**src/rtl/memory_stage.sv**
```systemverilog
// Memory stage of a simple in-order pipeline.
// Passes non-memory results straight through with one cycle of latency.
// Turns loads/stores into a single data-memory request: address, byte
// enables and lane-replicated store data are captured in IDLE and held
// steady in ACCESS until the memory answers.
//
// Handshake: in ACCESS, dmem_req stays high and every request field stays
// frozen until a cycle with dmem_ready=1. That cycle completes the transfer.
// A read returns its data on dmem_rdata in that same cycle. dmem_ready is
// ignored in IDLE. Upstream must hold its outputs while stall is high.
module memory_stage (
  input  logic        clk,
  input  logic        rst,
  input  logic        valid_in,
  input  logic [31:0] alu_res,
  input  logic [31:0] mem_data,
  input  logic        mem_read,
  input  logic        mem_write,
  input  logic [2:0]  funct3,
  output logic        dmem_req,
  output logic        dmem_we,
  output logic [31:0] dmem_addr,
  output logic [3:0]  dmem_be,
  output logic [31:0] dmem_wdata,
  input  logic        dmem_ready,
  input  logic [31:0] dmem_rdata,
  output logic        stall,
  output logic [31:0] mem_res,
  output logic        mem_res_valid,
  output logic        misaligned
);

  typedef enum logic {
    IDLE   = 1'b0,
    ACCESS = 1'b1
  } state_t;

  state_t      state_q, state_d;
  logic        we_q, we_d;
  logic [31:0] addr_q, addr_d;
  logic [1:0]  lane_q, lane_d;
  logic [3:0]  be_q, be_d;
  logic [31:0] wdata_q, wdata_d;
  logic [2:0]  f3_q, f3_d;
  logic [31:0] alu_q, alu_d;
  logic [31:0] mem_res_q, mem_res_d;
  logic        mem_res_valid_q, mem_res_valid_d;
  logic        misaligned_q, misaligned_d;

  // Access-size decode of the incoming instruction.
  // funct3[1:0] of 2'b11 falls into the word case.
  logic        size_b, size_h, size_w;
  logic        mem_op, addr_bad;
  logic [3:0]  be_calc;
  logic [31:0] wdata_calc;
  logic [31:0] rdata_shift;
  logic [31:0] load_val;

  // Decode the incoming access, then pick the next state and next outputs.
  always_comb begin
    size_b   = (funct3[1:0] == 2'b00);
    size_h   = (funct3[1:0] == 2'b01);
    size_w   = !size_b && !size_h;
    mem_op   = mem_read || mem_write;
    addr_bad = (size_h && alu_res[0]) || (size_w && (alu_res[1:0] != 2'b00));

    if (size_b) begin
      be_calc    = 4'b0001 << alu_res[1:0];
      wdata_calc = {4{mem_data[7:0]}};
    end else if (size_h) begin
      be_calc    = 4'b0011 << {alu_res[1], 1'b0};
      wdata_calc = {2{mem_data[15:0]}};
    end else begin
      be_calc    = 4'b1111;
      wdata_calc = mem_data;
    end

    // Move the addressed lane down to bit 0, then extend it per the captured size/sign.
    rdata_shift = dmem_rdata >> {lane_q, 3'b000};
    case (f3_q)
      3'b000:  load_val = {{24{rdata_shift[7]}}, rdata_shift[7:0]};
      3'b001:  load_val = {{16{rdata_shift[15]}}, rdata_shift[15:0]};
      3'b100:  load_val = {24'h0, rdata_shift[7:0]};
      3'b101:  load_val = {16'h0, rdata_shift[15:0]};
      default: load_val = dmem_rdata;
    endcase

    state_d         = state_q;
    we_d            = we_q;
    addr_d          = addr_q;
    lane_d          = lane_q;
    be_d            = be_q;
    wdata_d         = wdata_q;
    f3_d            = f3_q;
    alu_d           = alu_q;
    mem_res_d       = mem_res_q;
    mem_res_valid_d = 1'b0;
    misaligned_d    = 1'b0;

    case (state_q)
      IDLE: begin
        if (valid_in) begin
          if (!mem_op) begin
            mem_res_d       = alu_res;
            mem_res_valid_d = 1'b1;
          end else if (addr_bad) begin
            misaligned_d = 1'b1;
          end else begin
            // A store wins over a load when both flags are set.
            we_d    = mem_write;
            addr_d  = {alu_res[31:2], 2'b00};
            lane_d  = alu_res[1:0];
            be_d    = be_calc;
            wdata_d = wdata_calc;
            f3_d    = funct3;
            alu_d   = alu_res;
            state_d = ACCESS;
          end
        end
      end
      ACCESS: begin
        if (dmem_ready) begin
          state_d         = IDLE;
          mem_res_valid_d = 1'b1;
          mem_res_d       = we_q ? alu_q : load_val;
        end
      end
      default: state_d = IDLE;
    endcase
  end

  // FSM state and all registered outputs; reset aborts any access in flight.
  always_ff @(posedge clk or posedge rst) begin
    if (rst) begin
      state_q         <= IDLE;
      we_q            <= 1'b0;
      addr_q          <= 32'h0;
      lane_q          <= 2'b00;
      be_q            <= 4'h0;
      wdata_q         <= 32'h0;
      f3_q            <= 3'b000;
      alu_q           <= 32'h0;
      mem_res_q       <= 32'h0;
      mem_res_valid_q <= 1'b0;
      misaligned_q    <= 1'b0;
    end else begin
      state_q         <= state_d;
      we_q            <= we_d;
      addr_q          <= addr_d;
      lane_q          <= lane_d;
      be_q            <= be_d;
      wdata_q         <= wdata_d;
      f3_q            <= f3_d;
      alu_q           <= alu_d;
      mem_res_q       <= mem_res_d;
      mem_res_valid_q <= mem_res_valid_d;
      misaligned_q    <= misaligned_d;
    end
  end

  // The request and stall come only from the registered state, so reset drops them at once.
  assign dmem_req      = (state_q == ACCESS);
  assign stall         = (state_q == ACCESS);
  assign dmem_we       = dmem_req && we_q;
  assign dmem_addr     = addr_q;
  assign dmem_be       = be_q;
  assign dmem_wdata    = wdata_q;
  assign mem_res       = mem_res_q;
  assign mem_res_valid = mem_res_valid_q;
  assign misaligned    = misaligned_q;

endmodule

```
**config.mk**
```make
export PLATFORM = ihp-sg13g2
export DESIGN_NAME = memory_stage
export DESIGN_NICKNAME = d
export VERILOG_FILES = /design/src/rtl/memory_stage.sv
export SDC_FILE = /design/constraint.sdc
export NUM_CORES = 1
export LEC_CHECK = 0
export BUFFER_PORTS_ARGS = -buffer_cell sg13g2_buf_2
export CORE_MARGIN = 18
export CORE_UTILIZATION = 30
export CTS_CLUSTER_DIAMETER = 40
export DETAILED_ROUTE_END_ITERATION = 10
export HOLD_SLACK_MARGIN = 0.03
export PLACE_DENSITY = 0.55
export SLEW_MARGIN = 0
export SYNTH_ARGS = -nofsm -noshare
export SYNTH_HDL_FRONTEND = slang
export SYNTH_SLANG_ARGS = --single-unit
```
**constraint.sdc**
```tcl
create_clock -name clk -period 3.8 [get_ports clk]
set_clock_uncertainty 0.2 [all_clocks]
set_input_delay 0.95 -clock clk [delete_from_list [all_inputs] [get_ports clk]]
set_output_delay 0.95 -clock clk [all_outputs]
set_load 0.01 [all_outputs]
```
# ---- Yosys cells after proc, flatten, opt, wreduce, memory -nomap -nowiden
# Cells that the tools add are included.
dict set report totals {
  register_bits 139
  input_bits 105
  elab_cells 59
}
dict set report classes {
  eq_ne 7
  shift 3
  n_mux 23
  n_bitwise 2
  reduce_logical 13
}
# operator count
set ops {}
lappend ops {{$mux W32} 6}
lappend ops {{$pmux W32 S4} 1}
lappend ops {{$pmux W32 S2} 1}
lappend ops {{$shr A32 B5 Y16} 1}
lappend ops {{$mux W1} 11}
lappend ops {{$mux W4} 2}
lappend ops {{$eq A3 B3 Y1 const B} 2}
lappend ops {{$ne A2 B2 Y1 const B} 3}
lappend ops {{$logic_and A1 B1 Y1} 4}
lappend ops {{$pmux W1 S2} 2}
lappend ops {{$reduce_and A4 Y1} 1}
lappend ops {{$shl A1 B2 Y4 const A} 1}
lappend ops {{$shl A2 B2 Y4 const A} 1}
lappend ops {{$eq A3 B1 Y1 const B} 1}
lappend ops {{$logic_not A3 Y1} 1}
lappend ops {{$reduce_and A3 Y1} 1}
lappend ops {{$eq A2 B1 Y1 const B} 1}
lappend ops {{$logic_not A1 Y1} 2}
lappend ops {{$logic_not A2 Y1} 1}
lappend ops {{$logic_or A1 B1 Y1} 2}
lappend ops {{$not A1 Y1} 2}
lappend ops {{$reduce_bool A2 Y1} 1}

# ---- Depth between registers and ports, before layout
# Gate-level depths: netlist of the first run.
dict set report logic_depth {
  depth_word 9
  depth_mapped 9
  depth_no_buf 6
}

# ---- Least setup slack after synthesis of the first run
# No wires, ideal clock.
dict set report synth_path {
  path_kind {input port to flip-flop}
  start {input alu_res[0]}
  end {register wdata_q[16] (netlist: dmem_wdata[16])}
  setup_time_ns 0.128
  t_arrival_ns 1.718
  slack_ns 1.754
  stages 8
  n_path_buf 4
  cell_sequence {buf_1 > or2_1 > a22oi_1 > nand2b_1 > buf_2 > buf_4 > buf_2 > o21ai_1}
}
dict set report synth_between {
  elab_chain_cells 5
  word_cells_on_any_way 6
  classes_between {bitwise: 1; reduce/logical: 5}
}
# element line_no
set synth_rtl {}
lappend synth_rtl {{start, declared} 15} ;# input logic [31:0] alu_res,
lappend synth_rtl {{$reduce_bool A2 Y1} 65} ;# addr_bad = (size_h && alu_res[0]) || (size_w && (alu_res[1:0] != 2'b00));
lappend synth_rtl {{$logic_and A1 B1 Y1} 65}
lappend synth_rtl {{$logic_or A1 B1 Y1 *} 65}
lappend synth_rtl {{$not A1 Y1 (no line) *} --}
lappend synth_rtl {{$reduce_and A4 Y1 (no line) *} --}
lappend synth_rtl {{end signal, assigned} 152} ;# wdata_q <= wdata_d;
lappend synth_rtl {{end, declared} 43} ;# logic [31:0] wdata_q, wdata_d;
# Mark *: on every way between the ends. The rest lies on a longest branch, timed or not.
# A chain may end at the register's enable or synchronous reset.

# ---- Final worst setup path of the first run
dict set report layout_path {
  start {input valid_in}
  end {register mem_res_q[31] (netlist: mem_res[31])}
}
dict set report layout_between {
  elab_chain_cells 2
}
# element line_no
set layout_rtl {}
lappend layout_rtl {{start, declared} 14} ;# input logic valid_in,
lappend layout_rtl {{$ne A2 B2 Y1 (no line)} --}
lappend layout_rtl {{$reduce_and A3 Y1 (no line)} --}
lappend layout_rtl {{end signal, assigned} 155} ;# mem_res_q <= mem_res_d;
lappend layout_rtl {{end, declared} 46} ;# logic [31:0] mem_res_q, mem_res_d;
# No other way between the ends.

==> results of run 1 <==
## cell usage after synthesis (17+ instances only)
master    number  share of area
buf_1         62          0.043
mux2_1        57          0.098
dfrbpq_1     107           0.50
nor2_1        26          0.018
a22oi_1       29          0.030
or2_1         30          0.026
nand2b_1      19          0.016
o21ai_1       70          0.060
a221oi_1      27          0.037
inv_1         17         0.0088
a21oi_1       60          0.051
nand2_1       54          0.037
nor2b_1       21          0.018
## worst max-delay path: cells and delay by family
kind	cells	cell delay [ns]
buf+inv	6	0.89
compound gates	2	0.30
simple gates	2	0.23
## worst max-delay path by stage
| stage | from | to | cells after the start |
|---|---|---|---|
| final | valid_in | mem_res[31] | 10 |
| after global routing | valid_in | mem_res[31] | 10 |
| after CTS | valid_in | mem_res[31] | 10 |
| after detailed placement | valid_in | mem_res[31] | 10 |
| after global placement | valid_in | mem_res[31] | 10 |
| after floorplan | rst | alu_q[10] | 1 |
## state kept, by name, indices dropped and copies added, names as in the netlist
register       cells
misaligned         1
f3_q               3
dmem_req           1
mem_res           32
alu_q             31
we_q               1
dmem_be            4
mem_res_valid      1
dmem_wdata        32
lane_q             1
## power by group
group,internal [W],switching [W]
clock,0.000635,0.000334
sequential,0.00196,0.000150
combinational,0.000422,0.000475
## cell families after synthesis
family,Yosys count,share of synthesized area
AO/OA/AOI/OAI,191,0.184
other,1,0.000686
AND/OR/NAND/NOR,174,0.138
flip-flops,107,0.496
multiplexers,58,0.101
buffers and inverters,103,0.0795
## metal layers
layer   up-vias  wire [µm]
Metal4        2        260
Metal2     2402      14100
Metal5        -         47
Metal1     2716          -
Metal3       56      14700
## layout make-up
type | instances | share of cell area
Clock inverter | 5 | 0.00208
Inverter | 18 | 0.00764
Multi-Input combinational cell | 423 | 0.343
Timing Repair Buffer | 285 | 0.187
Tie cell | 2 | 0.00111
Clock buffer | 17 | 0.0574
Sequential cell | 107 | 0.401
## stage by stage
| step | cell area, µm² | setup WS [ns] | total power [W] | hold slack, ns |
|---|---|---|---|---|
| CTS | 13100 | 1.41 | 0.00401 | 0.0865 |
| detailed placement | 12300 | 1.08 | 0.00303 | 0.0778 |
| global placement | 12300 | 1.18 | 0.00302 | 0.0757 |
| finish | 13100 | 1.37 | 0.00397 | 0.0804 |
| floorplan | 10600 | 0.604 | 0.00261 | 0.0682 |
| global route | 13100 | 1.29 | 0.00417 | 0.0939 |
==> flow_summary.ini, run 1 <==
[setup_path]
critPathLaunchType = primary input
worst-setup-path-type = primary input to flop
reg2reg_depth = 7
slowest_stage = a22oi_1
crit_path_cell_trace = buf_2, nor2b_1, a22oi_1, buf_1, inv_2, buf_1, buf_1, buf_1, nor2_1, a221oi_1
critPathMaxStageDelay_ns = 0.20
rrSetupSlack_ns = 1.83
cp.required_ns = 3.76
worstSetupEndpointType = flop
r2r-start = alu_q[1]
crit-reg2reg-capture = mem_res[31]
crit_top_cell = buf_1
worstPathMaxFanout = 8
worstPathArrival_ns = 2.38

[floorplanning]
core_um2 = 34700
std_cell_rows = 49
num_io_pins = 210
nWellTaps = 0
die_y_um = 224
die_w_um = 224
die_area_um2 = 50100
start_util = 0.305

[clock_tree]
tritoncts.num_buffers = 17
clk_pin_slew_ns = 0.03
post-cts-setup-buffers = 0
cts.htree.levels = 4
ctsRootBufferMaster = buf_8
clk_latency_ns = 0.31
cts_tree = built
cts_resized = 0
hold_buffers = 0
clockBufferDepth = 2
clock-sinks = 107

[logic_synthesis]
syn_area_um2 = 10600
synthFlopType = dfrbpq_1
ys_seq_area_frac = 0.496
ys_ff_latch = 107
synth_cell_type_count = 29
syn-mean-instance-area_um2 = 16.7
ys_warn_count = 1
synthCells = 634

[flow_run]
drv_cap = 0

[hold_path]
hp-class = flop to flop
hold_depth = 2
worstHoldStart = dmem_wdata[20]
hold_end = dmem_wdata[20]

[placement]
hpwl_mm = 24.2
place_congestion = 0.577
placed_cells = 835
port-buffer-count = 207

[finish]
final_cell_mix = 207 x buf_2, 107 x dfrbpq_1, 78 x buf_1
final_common_cell = buf_2
ff_latch_area_um2 = 5240
n_antenna_cell = 0
fin_cells = 857
drive_above_1_share = 0.266
multi_input_area_um2 = 4490
final_nets = 959
syn_to_final_growth_pct = 23.5
n_fill_cell = 2246
final_util = 0.377

[global_routing]
metal3_usage = 0.140
grt_usage = 0.0765
antenna_found_initial = 0
overflow = 0
use_metal4 = 0.000435
grt_first_pass_wirelength_mm = 42.8
grt_pass1_vias = 5584
grt_max_degree = 17
grt.busiest_layer = Metal2
metal2_usage = 0.168

[route]
drt-wirelength-per-cell_um = 34.0
wirelength_mm = 29.1
vias_per_cell = 6.04
drc = 0
drt_iter0_drc = 281
num_vias = 5176
drtPass1Iterations = 5
drtAntennaViolNets = 0

[outcome]
status = complete, but fails checks
violations = max-fanout violations

[timing]
maxSlewViolCount = 0
finalSetupViolations = 0
slew_headroom = 0.858
hold_violations = 0
rsz0062_at_grt = no
worstMarginPinSlew_ns = 0.355
fin_setup_tns_ns = 0
fmax_ghz = 0.412
drv_fanout = 1
period_needed_ns = 2.43
post-route-period-util = 0.639

[pwr]
p_leak_nw = 1420
vdd_drop_max_v = 0.00391
power_density_nw_per_um2 = 304
Note: power is estimated with default switching activity, not from simulation.
==> run 2: changes to the inputs <==
==> constraint.sdc (replaced) <==
create_clock -name clk -period 2.3 [get_ports clk]
set_clock_uncertainty 0.2 [all_clocks]
set_input_delay 0.575 -clock clk [delete_from_list [all_inputs] [get_ports clk]]
set_output_delay 0.575 -clock clk [all_outputs]
set_load 0.01 [all_outputs]
==> flow_summary.ini, run 2 (same netlist as run 1, synthesis figures left out) <==
[setup_path]
reg2reg_depth = 7
worstPathArrival_ns = 1.78
crit_path_cell_trace = nor2b_1, buf_1, a221oi_1, nor4_1, nor3_2, buf_1, a221oi_1
crit-reg2reg-capture = mem_res[24]
slowest_stage = dfrbpq_1
r2r-start = alu_q[1]
critical_path.top_delay_family = simple AND/OR/NAND/NOR gates
rrSetupSlack_ns = 0.47
critPathLaunchType = flop
worstSetupEndpointType = flop
cp.required_ns = 2.25
worst-setup-path-type = flop to flop
worstPathMaxFanout = 8
worstSetupStartpoint = alu_q[1]
crit_buf_inv = 2
critPathMaxStageDelay_ns = 0.29

[hold_path]
worstHoldStart = dmem_wdata[23]
hp-class = flop to flop
hold_end = dmem_wdata[23]
hold_depth = 2

[timing]
drv_fanout = 1
period_needed_ns = 1.83
fmax_ghz = 0.546
hold_slack_ns = 0.0845
fin_setup_tns_ns = 0
rsz0062_at_grt = no
slew_headroom = 0.871
post-route-period-util = 0.796
maxSlewViolCount = 0
hold_violations = 0
worstMarginPinSlew_ns = 0.324
finalSetupViolations = 0

[floorplanning]
num_io_pins = 210
die_area_um2 = 50100
die_w_um = 224
start_util = 0.305
std_cell_rows = 49
die_y_um = 224
core_um2 = 34700
nWellTaps = 0

[finish]
final_nets = 960
n_fill_cell = 2221
final_common_cell = buf_2
n_antenna_cell = 0
drive_above_1_share = 0.276
syn_to_final_growth_pct = 24.1
final_cell_mix = 212 x buf_2, 107 x dfrbpq_1, 71 x buf_1

[route]
vias_per_cell = 6.07
num_vias = 5209
drtAntennaViolNets = 0
drt-wirelength-per-cell_um = 33.8
drt_iter0_drc = 233
drtPass1Iterations = 4
wirelength_mm = 29.0
drc = 0

[placement]
port-buffer-count = 207
hpwl_mm = 24.1
place_congestion = 0.565

[pwr]
power_density_nw_per_um2 = 501
clkPwrFrac = 0.243
p_leak_nw = 1430
combPwrFrac = 0.226
seq_power_share = 0.531
internal_power_w = 0.00499
p_sw_w = 0.00158
vdd_drop_max_v = 0.00956
swShare = 0.241

[outcome]
violations = max-fanout violations
status = complete, but fails checks

[clock_tree]
hold_buffers = 0
clk_latency_ns = 0.31
post-cts-setup-buffers = 0
cts_resized = 0
clk_pin_slew_ns = 0.03
cts_tree = built
clockBufferDepth = 2
clock-sinks = 107
tritoncts.num_buffers = 17
cts.htree.levels = 4
ctsRootBufferMaster = buf_8

[global_routing]
antenna_found_initial = 0
grt_max_degree = 17
grt_first_pass_wirelength_mm = 42.5
grt_pass1_vias = 5613
overflow = 0
grt_usage = 0.0763

[flow_run]
drv_cap = 0
-- run 2: through the flow --
step | cells | setup slack [ns] | area, µm² | utilization | power, W
global placement | 835 | 0.340 | 12300 | 0.356 | 0.00500
CTS | 858 | 0.502 | 13100 | 0.378 | 0.00663
global route | 858 | 0.333 | 13100 | 0.378 | 0.00688
finish | 858 | 0.468 | 13100 | 0.378 | 0.00657
detailed placement | 836 | 0.308 | 12300 | 0.356 | 0.00501
floorplan | 635 | 0.380 | 10600 | - | 0.00430
-- run 2: final cells by class --
class | instances | area, µm² | area share
Inverter | 18 | 102 | 0.00774
Multi-Input combinational cell | 423 | 4490 | 0.342
Clock buffer | 17 | 749 | 0.0571
Clock inverter | 5 | 27.2 | 0.00207
Timing Repair Buffer | 286 | 2500 | 0.191
Sequential cell | 107 | 5240 | 0.400
Tie cell | 2 | 14.5 | 0.00111
-- run 2: worst reg2reg max path: stages (launching register included) --
cell,delay (ns)
dfrbpq_1,0.29
nor2b_1,0.15
buf_1,0.19
a221oi_1,0.16
nor4_1,0.19
nor3_2,0.14
buf_1,0.19
a221oi_1,0.18
-- run 2: worst max-delay path by stage --
stage,to,slack [ns],cells past startpoint
final,mem_res[24],0.47,7
after global routing,mem_res[30],0.33,7
after CTS,mem_res[30],0.50,7
after detailed placement,mem_res[24],0.31,7
after global placement,mem_res[28],0.34,7
after floorplan,alu_q[10],0.38,1
-- run 2: power by group through the flow --
stage / Sequential [W] / Clock (W) / Combinational [W]
4_1_cts: 0.00349 / 0.00163 / 0.00151
2_1_floorplan: 0.00349 / 0 / 0.000810
6_report: 0.00349 / 0.00160 / 0.00149
3_5_place_dp: 0.00351 / 0 / 0.00151
5_1_grt: 0.00354 / 0.00170 / 0.00163
3_3_place_gp: 0.00352 / 0 / 0.00148
-- run 2: metal layers --
layer / GRT usage / vias up / wire, µm / part of all wire
Metal3: 0.138 / 88 / 14700 / 0.51
Metal1: - / 2719 / - / -
Metal4: 0 / 0 / 633 / 0.022
Metal2: 0.170 / 2402 / 13600 / 0.47
Metal5: 0 / - / 0 / 0
==> run 3: changes to the inputs <==
==> constraint.sdc (replaced) <==
create_clock -name clk -period 1.87 [get_ports clk]
set_clock_uncertainty 0.2 [all_clocks]
set_input_delay 0.4675 -clock clk [delete_from_list [all_inputs] [get_ports clk]]
set_output_delay 0.4675 -clock clk [all_outputs]
set_load 0.01 [all_outputs]
==> flow_summary.ini, run 3 (same netlist as run 1, synthesis figures left out) <==
[outcome]
status = complete, but fails checks
violations = max-fanout violations

[timing]
period_needed_ns = 1.64
fin_setup_tns_ns = 0
maxSlewViolCount = 0
rsz0062_at_grt = no
finalSetupViolations = 0
hold_violations = 0
worstMarginPinSlew_ns = 0.304
fmax_ghz = 0.609
post-route-period-util = 0.877
slew_headroom = 0.879
drv_fanout = 1

[clock_tree]
clk_latency_ns = 0.30
clk_pin_slew_ns = 0.03
hold_buffers = 0
clockBufferDepth = 2
ctsRootBufferMaster = buf_8
tritoncts.num_buffers = 17
cts_resized = 0
cts_tree = built
post-cts-setup-buffers = 0
clock-sinks = 107
cts.htree.levels = 4

[route]
wirelength_mm = 29.0
num_vias = 5215
drc = 0
drt_iter0_drc = 226
vias_per_cell = 5.96
drt-wirelength-per-cell_um = 33.1
route.metal4.wl_um = 564
metal2Wirelength_mm = 13.7
wl_metal3_mm = 14.7
drtAntennaViolNets = 0
drtPass1Iterations = 4

[floorplanning]
num_io_pins = 210
std_cell_rows = 49
die_w_um = 224
start_util = 0.305
core_um2 = 34700
die_y_um = 224
die_area_um2 = 50100
nWellTaps = 0

[finish]
n_fill_cell = 2222
postLayoutCellArea_um2 = 13300
drive_above_1_share = 0.283
syn_to_final_growth_pct = 25.7
final_util = 0.383
n_antenna_cell = 0
final_cell_mix = 219 x buf_2, 107 x dfrbpq_1, 77 x buf_1
final_common_cell = buf_2
fin_cells = 875
final_nets = 977

[setup_path]
worstSetupEndpointType = flop
cp.required_ns = 1.85
worstPathArrival_ns = 1.63
critPathMaxStageDelay_ns = 0.28
slowest_stage = dfrbpq_1
worst-setup-path-type = flop to flop
crit_path_cell_trace = buf_2, buf_1, mux2_1, a221oi_1, a21oi_1, o21ai_1, nand3_1
critical_path.top_delay_family = compound AO/OA/AOI/OAI gates
worstPathMaxFanout = 8
critPathLaunchType = flop
crit_buf_inv = 2

[global_routing]
antenna_found_initial = 0
grt_pass1_vias = 5717
grt_usage = 0.0760
grt_max_degree = 17
grt_first_pass_wirelength_mm = 42.5
overflow = 0

[pwr]
power_density_nw_per_um2 = 610
power_w = 0.00810
vdd_drop_max_v = 0.00993
p_leak_nw = 1420

[placement]
hpwl_mm = 24.1
placed_cell_area_um2 = 12500
port-buffer-count = 207
placed_cells = 853
place_congestion = 0.566

[hold_path]
hp-class = flop to flop

[flow_run]
drv_cap = 0
[run 3: cell count changes in the layout (fill, tap and decap cells not counted)]
cell,delta
buf_1,+6
buf_2,+7
buf_4,+3
buf_8,+1
[run 3: final timing paths]
kind	startpoint	end	slack (ns)	cells past startpoint
setup / recovery	lane_q[0]	mem_res[11]	0.23	7
hold / removal	dmem_wdata[18]	dmem_wdata[18]	0.08	2
setup reg to reg	lane_q[0]	mem_res[11]	0.23	7
hold reg to reg	dmem_wdata[18]	dmem_wdata[18]	0.08	2
max in group asynchronous	rst	mem_res[18]	0.71	4
min in group asynchronous	rst	dmem_wdata[1]	0.27	2
[run 3: area by class of cell]
class | instances | area (µm²) | area share
multi-input combinational | 423 | 4490 | 0.337
sequential | 107 | 5240 | 0.394
clock buffer | 17 | 749 | 0.0564
inverter | 18 | 102 | 0.00764
clock inverter | 5 | 27.2 | 0.00205
tie | 2 | 14.5 | 0.00109
timing repair buffer | 303 | 2670 | 0.201
[run 3: layer usage]
metal | vias to the layer above | global-route usage | share of wire
Metal2 | 2383 | 0.169 | 0.47
Metal4 | 0 | 0 | 0.019
Metal5 | - | 0 | 0
Metal1 | 2756 | - | -
Metal3 | 76 | 0.138 | 0.51
[run 3: worst reg2reg max path, stage by stage, from the launching register on]
cell and delay (ns):
dfrbpq_1 0.28, buf_2 0.18, buf_1 0.19, mux2_1 0.20, a221oi_1 0.13, a21oi_1 0.11, o21ai_1 0.14, nand3_1 0.09
[run 3: power breakdown]
group          switching (W)  internal [W]
sequential          0.000299       0.00397
clock               0.000684       0.00129
combinational       0.000967      0.000889
total                0.00195       0.00615
[run 3: metrics by stage]
| stage | setup slack (ns) | hold WS (ns) |
|---|---|---|
| 4_1_cts | 0.251 | 0.0809 |
| 6_report | 0.229 | 0.0816 |
| 2_1_floorplan | 0.0579 | 0.0682 |
| 3_3_place_gp | 0.130 | 0.0742 |
| 5_1_grt | 0.123 | 0.0779 |
| 3_5_place_dp | 0.0670 | 0.0778 |
